`config.mk`:
```
export PLATFORM = ihp-sg13g2
export DESIGN_NAME = output_pack_reg
export DESIGN_NICKNAME = d
export VERILOG_FILES = /design/src/rtl/bitblade_pkg.sv /design/src/rtl/pack_beat_ctr.sv /design/src/rtl/output_pack_reg.sv
export SDC_FILE = /design/constraint.sdc
export NUM_CORES = 1
export LEC_CHECK = 0
export ABC_CLOCK_PERIOD_IN_PS = 2130
export BUFFER_PORTS_ARGS = -buffer_cell sg13g2_buf_2
export CAP_MARGIN = 40
export CORE_UTILIZATION = 50
export DETAILED_ROUTE_END_ITERATION = 7
export GPL_TIMING_DRIVEN = 0
export PLACE_DENSITY = 0.73
export SLEW_MARGIN = 40
export SYNTH_ARGS = -nofsm -noshare
export SYNTH_HDL_FRONTEND = slang
export SYNTH_SLANG_ARGS = --single-unit
```
`constraint.sdc`:
```
create_clock -name clk -period 2.13 [get_ports clk]
set_input_delay 0.1065 -clock clk [delete_from_list [all_inputs] [get_ports clk]]
set_output_delay 0.1065 -clock clk [all_outputs]
set_load 0.01 [all_outputs]
```
`src/rtl/bitblade_pkg.sv`:
```
// Shared definitions for the bitblade lane-result path: packing mode encodings and beats-per-word.
// Latency: n/a (constants and a pure helper function only).
// Backpressure: n/a.
package bitblade_pkg;

  // Packing mode encodings as driven on input_bitwidth (2'b11 behaves as MODE_QUARTER)
  localparam logic [1:0] MODE_FULL    = 2'b00;
  localparam logic [1:0] MODE_HALF    = 2'b01;
  localparam logic [1:0] MODE_QUARTER = 2'b10;

  // Number of accepted beats that make up one 32-bit word in each mode
  localparam logic [2:0] BEATS_FULL    = 3'd1;
  localparam logic [2:0] BEATS_HALF    = 3'd2;
  localparam logic [2:0] BEATS_QUARTER = 3'd4;

  // Index of the beat that completes a word in the given mode
  function automatic logic [1:0] last_beat(input logic [1:0] mode);
    logic [2:0] beats;
    case (mode)
      MODE_FULL: beats = BEATS_FULL;
      MODE_HALF: beats = BEATS_HALF;
      default:   beats = BEATS_QUARTER;
    endcase
    return 2'(beats - 3'd1);
  endfunction

endpackage

```
`src/rtl/pack_beat_ctr.sv`:
```
// Beat counter for the output packer: tracks beats in the current word, latches its mode, flags completion.
// Latency: o_complete is combinational with the accepted beat; count/mode update on the next clock.
// Backpressure: none of its own; it only counts beats the parent reports as accepted.
//
// Ports:
//   i_clk, i_reset   clock and synchronous active-high reset
//   i_bitwidth       live packing mode, sampled only when a word starts (count 0)
//   i_accept         a beat is accepted this cycle
//   i_flush_emit     a partial word is emitted this cycle; restart at beat 0
//   o_cnt            beats already held in the current word
//   o_mode           mode governing the current word
//   o_complete       the accepted beat finishes the word
module pack_beat_ctr
  import bitblade_pkg::*;
(
  input  logic       i_clk,
  input  logic       i_reset,
  input  logic [1:0] i_bitwidth,
  input  logic       i_accept,
  input  logic       i_flush_emit,
  output logic [1:0] o_cnt,
  output logic [1:0] o_mode,
  output logic       o_complete
);

  logic [1:0] r_cnt;
  logic [1:0] r_mode;

  // At count 0 no word is in progress, so the live input decides the mode for the
  // incoming beat; afterwards the latched value wins and mid-word changes are ignored.
  assign o_mode     = (r_cnt == 2'd0) ? i_bitwidth : r_mode;
  assign o_cnt      = r_cnt;
  assign o_complete = i_accept && (r_cnt == last_beat(o_mode));

  always_ff @(posedge i_clk) begin
    if (i_reset) begin
      r_cnt  <= 2'd0;
      r_mode <= MODE_FULL;
    end else begin
      if (i_accept && (r_cnt == 2'd0)) begin
        r_mode <= i_bitwidth;
      end
      if (o_complete || i_flush_emit) begin
        r_cnt <= 2'd0;
      end else if (i_accept) begin
        r_cnt <= r_cnt + 2'd1;
      end
    end
  end

endmodule

```
`src/rtl/output_pack_reg.sv`:
```
// Packs 8/16/32-bit lane result beats low-to-high into 32-bit words for a buffer write port.
// Latency: a completed (or flushed) word appears on out_valid one cycle after its last beat is accepted.
// Backpressure: in_ready = !out_valid || out_ready; the output word and any flush wait while out_ready is low.
//
// Ports:
//   clk, reset                         clock and synchronous active-high reset
//   input_bitwidth                     00 full word, 01 two halves, 10/11 four bytes
//   in_valid/in_ready/in_data          lane beat handshake and payload
//   flush                              emit the partially assembled word, zero-padded
//   out_valid/out_ready/out_data       packed word handshake
//   out_addr                           buffer word address, only when PACK_ADDR_GEN_EN is defined
module output_pack_reg
  import bitblade_pkg::*;
#(
  parameter int ADDR_W = 8
) (
  input  logic              clk,
  input  logic              reset,
  input  logic [1:0]        input_bitwidth,
  input  logic              in_valid,
  output logic              in_ready,
  input  logic [31:0]       in_data,
  input  logic              flush,
  output logic              out_valid,
  input  logic              out_ready,
  output logic [31:0]       out_data
`ifdef PACK_ADDR_GEN_EN
  ,
  output logic [ADDR_W-1:0] out_addr
`endif
);

  logic [31:0] r_asm;
  logic        r_flush_pend;
  logic        r_out_vld;
  logic [31:0] r_out_dat;

  logic        w_accept;
  logic [1:0]  w_cnt;
  logic [1:0]  w_mode;
  logic        w_complete;
  logic [31:0] w_lane;
  logic [31:0] w_asm_next;
  logic        w_partial;
  logic        w_flush_req;
  logic        w_load;
  logic        w_flush_emit;

  assign in_ready  = !r_out_vld || out_ready;
  assign w_accept  = in_valid && in_ready;
  assign out_valid = r_out_vld;
  assign out_data  = r_out_dat;

  pack_beat_ctr u_beat_ctr (
    .i_clk        (clk),
    .i_reset      (reset),
    .i_bitwidth   (input_bitwidth),
    .i_accept     (w_accept),
    .i_flush_emit (w_flush_emit),
    .o_cnt        (w_cnt),
    .o_mode       (w_mode),
    .o_complete   (w_complete)
  );

  // Position the beat in its lane; unused payload bits are dropped by the zero-extension.
  always_comb begin
    w_lane = 32'h0;
    case (w_mode)
      MODE_FULL: w_lane = in_data;
      MODE_HALF: w_lane = {16'h0, in_data[15:0]} << {w_cnt[0], 4'b0};
      default:   w_lane = {24'h0, in_data[7:0]} << {w_cnt, 3'b0};
    endcase
  end

  // The assembly register is zero outside filled lanes, so OR-ing places the beat.
  assign w_asm_next = w_accept ? (r_asm | w_lane) : r_asm;

  // Does the word still hold beats after this cycle's accept, short of completing?
  assign w_partial = w_accept ? !w_complete : (w_cnt != 2'd0);

  assign w_flush_req  = flush || r_flush_pend;
  assign w_load       = in_ready && (w_complete || (w_flush_req && w_partial));
  assign w_flush_emit = w_load && !w_complete;

  always_ff @(posedge clk) begin
    if (reset) begin
      r_asm        <= 32'h0;
      r_flush_pend <= 1'b0;
      r_out_vld    <= 1'b0;
      r_out_dat    <= 32'h0;
    end else begin
      if (w_load) begin
        r_asm <= 32'h0;
      end else if (w_accept) begin
        r_asm <= w_asm_next;
      end

      // A flush that finds the slot busy waits; one against an empty word is dropped.
      r_flush_pend <= w_flush_req && !in_ready && (w_cnt != 2'd0);

      // Loading while the current word drains keeps out_valid high with no bubble.
      if (w_load) begin
        r_out_vld <= 1'b1;
        r_out_dat <= w_asm_next;
      end else if (out_ready) begin
        r_out_vld <= 1'b0;
      end
    end
  end

`ifdef PACK_ADDR_GEN_EN
  logic [ADDR_W-1:0] r_addr;

  always_ff @(posedge clk) begin
    if (reset) begin
      r_addr <= '0;
    end else if (r_out_vld && out_ready) begin
      r_addr <= r_addr + 1'b1;
    end
  end

  assign out_addr = r_addr;
`endif

endmodule

```
`ihp-sg13g2_excerpts/config.mk`:
```
# Excerpt of ihp-sg13g2/config.mk
# A value set with ?= is a default, which the design's own settings replace.
export DONT_USE_CELLS += \
sg13g2_lgcp_1 \
sg13g2_sighold \
sg13g2_slgcp_1 \
sg13g2_dfrbp_2
export MIN_ROUTING_LAYER    ?= Metal2
export MAX_ROUTING_LAYER    ?= Metal5
```
`ihp-sg13g2_excerpts/tech.lef`:
```
# Excerpt of ihp-sg13g2/lef/sg13g2_tech.lef
LAYER Metal2
  TYPE ROUTING ;
  DIRECTION VERTICAL ;
  PITCH 0.48 ;
  WIDTH 0.20 ;
END Metal2
LAYER Metal3
  TYPE ROUTING ;
  DIRECTION HORIZONTAL ;
  PITCH 0.42 ;
  WIDTH 0.20 ;
END Metal3
LAYER Metal4
  TYPE ROUTING ;
  DIRECTION VERTICAL ;
  PITCH 0.48 ;
  WIDTH 0.20 ;
END Metal4
LAYER Metal5
  TYPE ROUTING ;
  DIRECTION HORIZONTAL ;
  PITCH 0.42 ;
  WIDTH 0.20 ;
END Metal5
# Excerpt of ihp-sg13g2/lef/sg13g2_stdcell.lef
SITE CoreSite
  CLASS CORE ;
  SIZE 0.48 BY 3.78 ;
END CoreSite
```
`ihp-sg13g2_excerpts/setRC.tcl`:
```
# Excerpt of ihp-sg13g2/setRC.tcl
# Resistance in kohm and capacitance in pF, per um of wire. Final timing uses extracted values instead.
set_layer_rc -layer Metal2 -resistance 2.53519E-03 -capacitance 1.69121E-04
set_layer_rc -layer Metal3 -resistance 1.54329E-03 -capacitance 1.82832E-04
set_layer_rc -layer Metal4 -resistance 6.31424E-04 -capacitance 1.66454E-04
set_layer_rc -layer Metal5 -resistance 6.84051E-04 -capacitance 8.57431E-05
set_wire_rc -signal -resistance 2.07259E-03 -capacitance 1.73072E-04
set_wire_rc -clock -resistance 2.48603E-03 -capacitance 1.44812E-04
```
`ihp-sg13g2_excerpts/cells.lib`:
```
/* Excerpt of the cell library that the flow read, with its values unchanged. It holds, for a
   selection of cell families, the type with the most total area after synthesis (run 1). It also
   covers part of the worst setup path after layout (run 1). Some of that path's arcs have their
   delay table, with only the index points near the path's slews and loads. Of an arc's conditions,
   only those that set its delay on the path are kept. Further tables are examples, with their first
   few index points only. Other cells, attributes and tables are omitted. */
/* ihp-sg13g2/lib/sg13g2_stdcell_typ_1p20V_25C.lib */
library (sg13g2_stdcell_typ_1p20V_25C) {
  delay_model : table_lookup;
  capacitive_load_unit (1,pf);
  leakage_power_unit : "1pW";
  time_unit : "1ns";
  voltage_unit : "1V";
  nom_temperature : 25;
  nom_voltage : 1.2;
  operating_conditions (sg13g2_stdcell_typ_1p20V_25C) {
    process : 1;
    temperature : 25;
    voltage : 1.2;
  }
  lu_table_template (TIMING_DELAY_7x7ds1) {
    variable_1 : input_net_transition;
    variable_2 : total_output_net_capacitance;
  }
  power_lut_template (passive_POWER_7x1ds1) {
    variable_1 : input_transition_time;
  }
  cell (sg13g2_a21oi_1) {
    area : 9.072;
    cell_leakage_power : 114.477;
    pin (Y) {
      direction : "output";
      function : "!((A1*A2)+B1)";
      timing () {
        related_pin : "B1";
        timing_sense : negative_unate;
        timing_type : combinational;
        when : "(A1 * !A2)";
        cell_rise (TIMING_DELAY_7x7ds1) {
          index_1 ("0.0186, 0.0966, 0.174");
          index_2 ("0.001, 0.0234");
          values ( \
            "0.0442518, 0.177882", \
            "0.0714742, 0.213119", \
            "0.0880628, 0.246723" \
          );
        }
      }
    }
    pin (A1) {
      direction : "input";
      capacitance : 0.00301392;
      rise_capacitance : 0.00298592;
      fall_capacitance : 0.00304192;
    }
    pin (A2) {
      direction : "input";
      capacitance : 0.00304949;
      rise_capacitance : 0.00309582;
      fall_capacitance : 0.00300316;
    }
    pin (B1) {
      direction : "input";
      capacitance : 0.00287829;
      rise_capacitance : 0.0029488;
      fall_capacitance : 0.00280779;
    }
  }
  cell (sg13g2_buf_2) {
    area : 9.072;
    pin (X) {
      direction : "output";
      function : "A";
      timing () {
        related_pin : "A";
        timing_sense : positive_unate;
        timing_type : combinational;
        cell_rise (TIMING_DELAY_7x7ds1) {
          index_1 ("0.0186, 0.0966, 0.174, 0.3294");
          index_2 ("0.001, 0.0468, 0.078");
          values ( \
            "0.0560683, 0.126202, 0.169967", \
            "0.0935084, 0.164723, 0.20844", \
            "0.117733, 0.190429, 0.234213", \
            "0.152792, 0.229717, 0.272788" \
          );
        }
      }
    }
    pin (A) {
      direction : "input";
      capacitance : 0.00261926;
      rise_capacitance : 0.002663;
      fall_capacitance : 0.00257552;
    }
  }
  cell (sg13g2_dfrbpq_1) {
    area : 48.9888;
    cell_leakage_power : 510.516;
    pin (Q) {
      direction : "output";
      function : "IQ";
      timing () {
        related_pin : "CLK";
        timing_sense : non_unate;
        timing_type : rising_edge;
        cell_rise (TIMING_DELAY_7x7ds1) {
          index_1 ("0.0186, 0.0966");
          index_2 ("0.001, 0.0234");
          values ( \
            "0.156312, 0.221556", \
            "0.193883, 0.259702" \
          );
        }
      }
    }
    pin (CLK) {
      direction : "input";
      capacitance : 0.00276968;
      rise_capacitance : 0.00296935;
      fall_capacitance : 0.00253673;
      internal_power () {
        rise_power (passive_POWER_7x1ds1) {
          index_1 ("0.0186, 0.0966");
          values ( \
            "0.0110468, 0.0106605" \
          );
        }
      }
    }
    pin (D) {
      direction : "input";
      capacitance : 0.00141962;
      rise_capacitance : 0.00140953;
      fall_capacitance : 0.00142972;
    }
    pin (RESET_B) {
      direction : "input";
      capacitance : 0.00508666;
      rise_capacitance : 0.00509659;
      fall_capacitance : 0.00507838;
    }
    ff (IQ,IQN) {
      clear : "RESET_B'";
      clocked_on : "CLK";
      next_state : "D";
    }
  }
  cell (sg13g2_o21ai_1) {
    area : 9.072;
    cell_leakage_power : 126.64;
    pin (Y) {
      direction : "output";
      function : "!((A1+A2)*B1)";
      timing () {
        related_pin : "A2";
        timing_sense : negative_unate;
        timing_type : combinational;
        cell_fall (TIMING_DELAY_7x7ds1) {
          index_1 ("0.0966, 0.174, 0.3294, 0.6408");
          index_2 ("0.001, 0.0234");
          values ( \
            "0.0625656, 0.168741", \
            "0.0752713, 0.197652", \
            "0.0903018, 0.244209", \
            "0.105905, 0.314431" \
          );
        }
      }
    }
    pin (A1) {
      direction : "input";
      capacitance : 0.00337155;
      rise_capacitance : 0.00346418;
      fall_capacitance : 0.00327892;
    }
    pin (A2) {
      direction : "input";
      capacitance : 0.0033406;
      rise_capacitance : 0.00352754;
      fall_capacitance : 0.00315366;
    }
    pin (B1) {
      direction : "input";
      capacitance : 0.00320963;
      rise_capacitance : 0.00329962;
      fall_capacitance : 0.00311964;
    }
  }
  cell (sg13g2_or2_1) {
    area : 9.072;
    pin (X) {
      direction : "output";
      function : "(A+B)";
      timing () {
        related_pin : "B";
        timing_sense : positive_unate;
        timing_type : combinational;
        cell_rise (TIMING_DELAY_7x7ds1) {
          index_1 ("0.0186, 0.0966, 0.174, 0.3294");
          index_2 ("0.001, 0.0234");
          values ( \
            "0.0521907, 0.117816", \
            "0.0863646, 0.152687", \
            "0.107793, 0.174958", \
            "0.137422, 0.208057" \
          );
        }
      }
    }
    pin (A) {
      direction : "input";
      capacitance : 0.00246875;
      rise_capacitance : 0.0024593;
      fall_capacitance : 0.00247819;
    }
    pin (B) {
      direction : "input";
      capacitance : 0.00229712;
      rise_capacitance : 0.00234896;
      fall_capacitance : 0.00224527;
    }
  }
}
```
**Use of the excerpt's cells after synthesis (run 1)**

Cells by type:

| cell type | count | total area (µm²) |
|---|---|---|
| dfrbpq_1 | 70 | 3429.2 |
| a21oi_1 | 68 | 616.9 |
| o21ai_1 | 43 | 390.1 |
| buf_2 | 10 | 90.7 |
| or2_1 | 2 | 18.1 |
| other types (20) | 147 | 1429.4 |
| all cells | 340 | 5974.5 |

**Slew, load and delay along the final worst setup path (run 1)**

Extracted parasitics: loads include the wires, and delays are computed at the effective capacitance, not at the whole load.

- Path type: register -> register
- Clock arrival at the launching flip-flop: 0.3342 ns

Arc by arc:

| cell type | arc | edges | wire delay to the input (ns) | slew at the input (ns) | fanout | load capacitance (pF) | arc delay (ns) | output arrival (ns) |
|---|---|---|---|---|---|---|---|---|
| dfrbpq_1 | CLK to Q | rise to rise | 0.0000 | 0.0338 | 1 | 0.0101 | 0.1900 | 0.5242 |
| buf_8 | A to X | rise to rise | 0.0001 | 0.0503 | 2 | 0.0100 | 0.0747 | 0.5990 |
| buf_1 | A to X | rise to rise | 0.0001 | 0.0201 | 8 | 0.0388 | 0.1584 | 0.7576 |
| or2_1 | B to X | rise to rise | 0.0010 | 0.1634 | 1 | 0.0034 | 0.1120 | 0.8706 |
| buf_2 | A to X | rise to rise | 0.0000 | 0.0295 | 6 | 0.0297 | 0.1051 | 0.9758 |
| o21ai_1 | B1 to Y | rise to fall | 0.0002 | 0.0698 | 2 | 0.0074 | 0.0746 | 1.0506 |
| a221oi_1 | B1 to Y | fall to rise | 0.0000 | 0.0608 | 3 | 0.0196 | 0.2780 | 1.3286 |
| buf_2 | A to X | rise to rise | 0.0005 | 0.3004 | 3 | 0.0135 | 0.1669 | 1.4960 |
| buf_2 | A to X | rise to rise | 0.0002 | 0.0484 | 8 | 0.0665 | 0.1675 | 1.6637 |
| buf_8 | A to X | rise to rise | 0.0008 | 0.1417 | 3 | 0.0202 | 0.1157 | 1.7802 |
| buf_1 | A to X | rise to rise | 0.0001 | 0.0291 | 8 | 0.0564 | 0.2114 | 1.9918 |
| o21ai_1 | A2 to Y | rise to fall | 0.0015 | 0.2340 | 1 | 0.0033 | 0.0947 | 2.0879 |
| a21oi_1 | B1 to Y | fall to rise | 0.0000 | 0.0576 | 1 | 0.0040 | 0.0764 | 2.1644 |

- Arrival time: 2.1644 ns
- Data required time: 2.3358 ns
- Setup slack: 0.1714 ns

==> run summary, run 1 <==
==========================================================================================
Placement-stage worst setup slack                                                  72.1 ps
Type of element capturing the critical path                                      flip-flop
Worst Setup Path Type                                                              reg2reg
Worst path required time                                                           2340 ps
Largest net degree at the start of global routing                                       17
Post-Route Skew                                                                    5.21 ps
Vertical extent of the die                                                          144 um
Leakage power figure                                                                278 nW
Largest incremental delay on the critical path                                      280 ps
Number of well taps                                                                      0
Number of buffers inserted during clock tree synthesis                                  17
Sequence of cells on the critical path                                        buf_8, buf_1, or2_1, buf_2, o21ai_1, a221oi_1, buf_2, buf_2, buf_8, buf_1, o21ai_1, a21oi_1
Setup violation total in the final timing report                                         0
Clock edge transition at the registers on the reported setup and hold paths          30 ps
Count of buffers inserted at the top-level ports                                        71
Effective utilization at floorplan                                                   51.8%
Count of warnings emitted by yosys                                                       1
Tightest slew margin relative to the limit                                           85.0%
Die footprint                                                                    20800 um2
Avg Vias per Cell                                                                     5.49
# clock sinks                                                                           70
Pwr dens                                                                        420 nW/um2
Area growth from synthesis to layout                                                 30.4%
Kind of start point of the critical path                                         flip-flop
Overall power consumption                                                          3.27 mW
Critical-path top delay cell                                                      a221oi_1
Global placer's final weighted congestion                                            0.496
DRC marker count from the first detailed-route iteration                               205
Post-detailed-route wirelength per cell                                            24.5 um
Instance count of the mapped netlist                                                   340
First-pass GRT wire length                                                        20600 um
Insertion delay to the later sink of the worst-skew pair                            330 ps
Data arrival time of the critical path                                             2160 ps
Max Cap Viol                                                                             0
Number of max-fanout violations in the final report                                      1
Overall fraction of global-route tracks in use                                       8.96%
Core region area                                                                 11500 um2
Clock tree from TritonCTS                                                             done
Fmax achieved                                                                      511 MHz
Antenna violations before repair                                                         0
Cell repeated most along the worst path                                              buf_2
Sequential fraction of the synthesis area                                            57.4%
Minimum period implied by the final worst setup slack                              1960 ps
Violations in the final reports                                               fanout limit
Wire length reported by the detailed router                                       13100 um
Number of fillers in the final layout                                                  581
Buffer depth of the longest clock path                                                   2
Total via count in the routed design                                                  2933
Yosys cell types                                                                        25
Number of post-CTS setup repair buffers                                                  0
Final-stage net count                                                                  565
Sum of negative setup slack                                                           0 ps
Number of pins exceeding their max-slew limit in the final report                        0
Num ports                                                                               73
Period utilization                                                                   92.0%
Number of placement rows                                                                28
VDD IR max                                                                       0.00550 V
Fraction of final layout cells sized beyond drive strength 1                         19.5%
Number of diodes added for antenna fixing                                                0
Average cell area after synthesis                                                 17.6 um2
Hold violation count in the final report                                                 0
Cell type group with the largest total delay on the critical path             buffers and inverters
CP Max Fanout                                                                            8
Post-synthesis instance area                                                      5970 um2
Slew at the pin closest to its max-slew limit                                       376 ps
Die extent in x                                                                     144 um
Number of search-and-repair iterations in the first detailed-routing pass                4
Detailed-route DRC error count                                                           0
Antenna Violating Nets Remaining                                                         0
Worst path bufs/invs                                                                     7
Path type of the worst min-delay path                                               in2reg
Result of the run                                                             finished, violations left
Vias in the first global route                                                        3000
DP Wirelength                                                                     10500 um
H-tree Lvls                                                                              4
Root Buffer Master                                                                   buf_4
Global-route congestion overflow total                                                   0
Final WS setup                                                                      171 ps
Synthesis-stage register bit count                                                      70
Unrepaired setup endpoints after global routing                                      false
==========================================================================================
[tightest hold or removal path: cells and delay by family]
kind,cells,cell delay (ps)
AOI/OAI and AO/OA,1,110
buffers and inverters,1,60
and+or+nand+nor,1,40
[final timing paths]
path	end	slack [ps]	start	cells past startpoint
worst max-delay path	out_data[15]	170	u_beat_ctr.o_cnt[0]	12
worst min-delay path	r_flush_pend	20	flush	3
worst max register to register	out_data[15]	170	u_beat_ctr.o_cnt[0]	12
worst min register to register	r_asm[26]	280	r_asm[26]	2
[routing by layer]
metal,wire [um],vias to the layer above,track usage (%),part of all wire [%]
Metal4,466,2,0.0657,3.6
Metal5,17,-,0,0.13
Metal3,5490,75,13.1,42
Metal2,7130,1297,24.0,54
Metal1,-,1559,-,-
[area by class of cell]
| cell class | count | area (um2) | area share, % |
|---|---|---|---|
| timing repair buffer | 98 | 869 | 11.2 |
| buffer | 27 | 279 | 3.59 |
| tie | 70 | 508 | 6.52 |
| inverter | 12 | 65.3 | 0.838 |
| clock inverter | 10 | 54.4 | 0.699 |
| sequential | 70 | 3430 | 44.0 |
| multi-input combinational | 230 | 2190 | 28.2 |
| clock buffer | 17 | 392 | 5.03 |
[cells in the final DEF (no fill, tap or decap), drive strengths merged]
master / synthesis / final
a221oi: 9 / 9
nand2b: 11 / 11
a22oi: 9 / 9
inv: 12 / 22
dlygate4sd3: 0 / 3
a21o: 9 / 9
nand3: 10 / 10
buf: 27 / 139
and2: 10 / 10
nor2: 30 / 30
nor4: 1 / 1
a21oi: 68 / 68
nor2b: 10 / 10
and3: 1 / 1
dfrbpq: 70 / 70
nand2: 3 / 3
mux2: 1 / 1
xnor2: 1 / 1
xor2: 1 / 1
nor3: 2 / 2
o21ai: 43 / 43
nand3b: 9 / 9
or2: 2 / 2
tiehi: 1 / 70
[Yosys cell counts]
cell / number / share of area [%]
a21o_1: 9 / 1.9
a21oi_1: 68 / 10
a221oi_1: 9 / 2.2
a22oi_1: 9 / 1.6
and2_1: 10 / 1.5
and3_1: 1 / 0.21
buf_1: 13 / 1.6
buf_2: 10 / 1.5
buf_8: 4 / 1.6
dfrbpq_1: 70 / 57
inv_1: 12 / 1.1
mux2_1: 1 / 0.30
nand2_1: 3 / 0.36
nand2b_1: 11 / 1.7
nand3_1: 10 / 1.5
nand3b_1: 9 / 1.9
nor2_1: 30 / 3.6
nor2b_1: 10 / 1.5
nor3_1: 2 / 0.30
nor4_2: 1 / 0.36
o21ai_1: 43 / 6.5
or2_1: 2 / 0.30
tiehi: 1 / 0.12
xnor2_1: 1 / 0.24
xor2_1: 1 / 0.24
[cell families after synthesis]
family | share of synthesized area [%]
flip-flops | 57.4
AO/OA/AOI/OAI | 22.6
AND/OR/NAND/NOR | 13.3
multiplexers | 0.304
XOR/XNOR | 0.486
buffers and inverters | 5.77
other | 0.121
[power by group]
group,internal (mW),switching (mW)
Combinational,0.170,0.226
Sequential,1.91,0.0286
Clock,0.579,0.360
[stage by stage]
stage               hold WS [ps]  cells  area [um2]  util (%)
floorplan                    159    409        6480         -
global placement             271    480        7120      61.7
detailed placement           274    503        7290      63.2
CTS                         4.28    533        7780      67.5
global route                3.77    534        7790      67.6
finish                      20.8    534        7790      67.6
[sequential cells by signal (all words and copies together), names as in the netlist]
signal,count
out_valid,1
r_flush_pend,1
u_beat_ctr.r_mode,2
u_beat_ctr.o_cnt,2
out_data,32
r_asm,32
[timing repair]
item | CTS | global route
endpoints found under the setup margin | 0 | 22
hold endpoints to repair | 4 | 0
hold buffers | 3 | 0
gates resized for setup | 0 | 1
No activity file was read; power rests on OpenSTA's default activity.
==> run 2, diff against run 1 <==
ABC_CLOCK_PERIOD_IN_PS = 1900   (was 2130)
PLACE_DENSITY = 0.75   (was 0.73)
clock period = 1.9 ns   (was 2.13 ns; I/O delays follow)
==> run 2 against run 1 <==
Net effect:
- the flow still finishes with violations (fanout limit)
- routed wire length fell by 0.43%
- count of clock-buffer cells in the layout did not move
- critical path depth rose by 1
- cell area rose by 0.23%
- global-route usage fell by 0.21 points
- largest cell class unchanged
- sequential share of layout area fell by 0.10 points
- clock power rose by 12%
- first-iteration DRC count fell by 3.9%
- fmax rose by 9.3%
- non-clock buffer count rose by 1
- register-to-register slack got worse by 60 ps
- combinational power rose by 13%
- critical path type unchanged
- highest routed layer unchanged
==> run summary, run 2 (same netlist as run 1, synthesis figures left out) <==
==========================================================================================
Placement-stage worst setup slack                                                  -139 ps   -211 ps
Number of placement rows                                                                28   unchanged
Final-stage net count                                                                  566   +0.18%
Type of element capturing the critical path                                      flip-flop
Vias in the first global route                                                        3012   +0.40%
Final WS setup                                                                      108 ps   -63.1 ps
Placed instance area                                                              7290 um2   about the same
Slew at the pin closest to its max-slew limit                                       371 ps   -4.95 ps
Utilization of the core after routing                                                67.7%   +0.16 points
Kind of start point of the critical path                                         flip-flop
Die extent in x                                                                     144 um   unchanged
Global-route congestion overflow total                                                   0   unchanged
H-tree Lvls                                                                              4   unchanged
Buffer depth of the longest clock path                                                   2   unchanged
Leakage power figure                                                                273 nW   -2.1%
Number of pins exceeding their max-slew limit in the final report                        0   unchanged
Worst path required time                                                           2100 ps   -240 ps
Unrepaired setup endpoints after global routing                                      false
Data arrival time of the critical path                                             1990 ps   -170 ps
Core region area                                                                 11500 um2   unchanged
Violations in the final reports                                               fanout limit
Detailed-route DRC error count                                                           0   unchanged
Fraction of final layout cells sized beyond drive strength 1                         20.6%   +1.1 points
Area of all placed cells without fillers                                          7810 um2   +0.23%
Root Buffer Master                                                                   buf_4
Clock edge transition at the registers on the reported setup and hold paths          30 ps   about the same
Largest net degree at the start of global routing                                       17   unchanged
Number of search-and-repair iterations in the first detailed-routing pass                4   unchanged
Antenna Violating Nets Remaining                                                         0   unchanged
Insertion delay to the later sink of the worst-skew pair                            330 ps   about the same
Result of the run                                                             finished, violations left
Post-Route Skew                                                                    2.13 ps   -3.08 ps
Period utilization                                                                   94.3%   +2.3 points
Pwr dens                                                                        470 nW/um2   +12%
Avg Vias per Cell                                                                     5.51   +0.32%
Setup violation total in the final timing report                                         0   unchanged
First-pass GRT wire length                                                        20200 um   -1.9%
Number of buffers inserted during clock tree synthesis                                  17   unchanged
DRC marker count from the first detailed-route iteration                               197   -3.9%
# clock sinks                                                                           70   unchanged
Hold violation count in the final report                                                 0   unchanged
Worst Setup Path Type                                                              reg2reg
Vertical extent of the die                                                          144 um   unchanged
VDD IR max                                                                       0.00453 V   -18%
Antenna violations before repair                                                         0   unchanged
Wire length reported by the detailed router                                       13100 um   -0.43%
Overall power consumption                                                          3.67 mW   +12%
Fmax achieved                                                                      558 MHz   +9.3%
Overall fraction of global-route tracks in use                                       8.74%   -0.21 points
DP Wirelength                                                                     10500 um   +0.23%
Post-route worst hold slack                                                        26.0 ps   +5.15 ps
Num ports                                                                               73   unchanged
Path type of the worst min-delay path                                               in2reg
Minimum period implied by the final worst setup slack                              1790 ps   -167 ps
Max Cap Viol                                                                             0   unchanged
Number of diodes added for antenna fixing                                                0   unchanged
CP Max Fanout                                                                            8   unchanged
Total via count in the routed design                                                  2948   +0.51%
Tightest slew margin relative to the limit                                           85.2%   +0.20 points
Most common library cell in the layout ignoring fill and taps                        buf_2
Area growth from synthesis to layout                                                 30.7%
Clock tree from TritonCTS                                                             done
Global placer's final weighted congestion                                            0.506   +2.0%
Number of well taps                                                                      0   unchanged
Effective utilization at floorplan                                                   51.8%   unchanged
Count of buffers inserted at the top-level ports                                        71   unchanged
Post-detailed-route wirelength per cell                                            24.4 um   -0.61%
Most used cells in the layout excluding fill and tap cells                    buf_2, dfrbpq_1, tiehi, a21oi_1, o21ai_1
Die footprint                                                                    20800 um2   unchanged
Number of max-fanout violations in the final report                                      1   unchanged
==========================================================================================
## run 2: changes by cell type in the layout (fill, tap and decap cells not counted)
cell | before | now
buf_1 | 36 | 31
buf_2 | 82 | 88
## run 2: path summary, 6_finish.rpt
| check | start | cells after the start | endpoint | slack, ps |
|---|---|---|---|---|
| worst max-delay path | u_beat_ctr.o_cnt[0] | 13 | out_data[31] | 110 |
| worst min-delay path | in_data[4] | 3 | r_asm[4] | 30 |
| worst min register to register | r_asm[30] | 2 | r_asm[30] | 280 |
| worst max register to register | u_beat_ctr.o_cnt[0] | 13 | out_data[31] | 110 |
## run 2: layout make-up
class,instances,area [um2]
multi-input cells,230,2190
inverters,12,65.3
plain buffers,27,279
flip-flops and latches,70,3430
repair buffers,99,887
fillers,593,3720
clock buffers,17,392
tie cells,70,508
clock inverters,10,54.4
## run 2: timing repair
item | 4_1_cts | 5_1_grt
endpoints found under the hold margin | 4 | 0
hold buffers | 3 | 0
gates resized for setup | 1 | 5
setup endpoints to repair | 24 | 24
setup buffers | 1 | 0
pin swaps | 1 | 0
## run 2: stage by stage
step                TNS [ps]  std cells
finish                     0        535
CTS                        0        535
global route               0        535
global placement           0        480
detailed placement     -1970        504
floorplan                  0        409
## run 2: power breakdown
| group | total, mW | switching, mW | internal, mW |
|---|---|---|---|
| Clock | 1.05 | 0.405 | 0.649 |
| Sequential | 2.17 | 0.0316 | 2.14 |
| Combinational | 0.446 | 0.251 | 0.194 |
## run 2: worst max-delay path, stage by stage, from the launching register on
cell and delay, ps:
dfrbpq_1 190, buf_8 70, buf_2 110, or2_1 90, buf_2 100, o21ai_1 90, a221oi_1 180, buf_2 130
buf_2 90, buf_2 160, buf_8 110, buf_2 130, o21ai_1 90, a21oi_1 100
## run 2: layer usage
metal   vias up  global-route usage [%]  wire length, um  share of wire (%)
Metal1     1556                       -                -                  -
Metal2     1267                    22.7             6760                 52
Metal3      121                    12.9             5420                 41
Metal4        4                   0.701              846                6.5
Metal5        -                       0               27               0.21
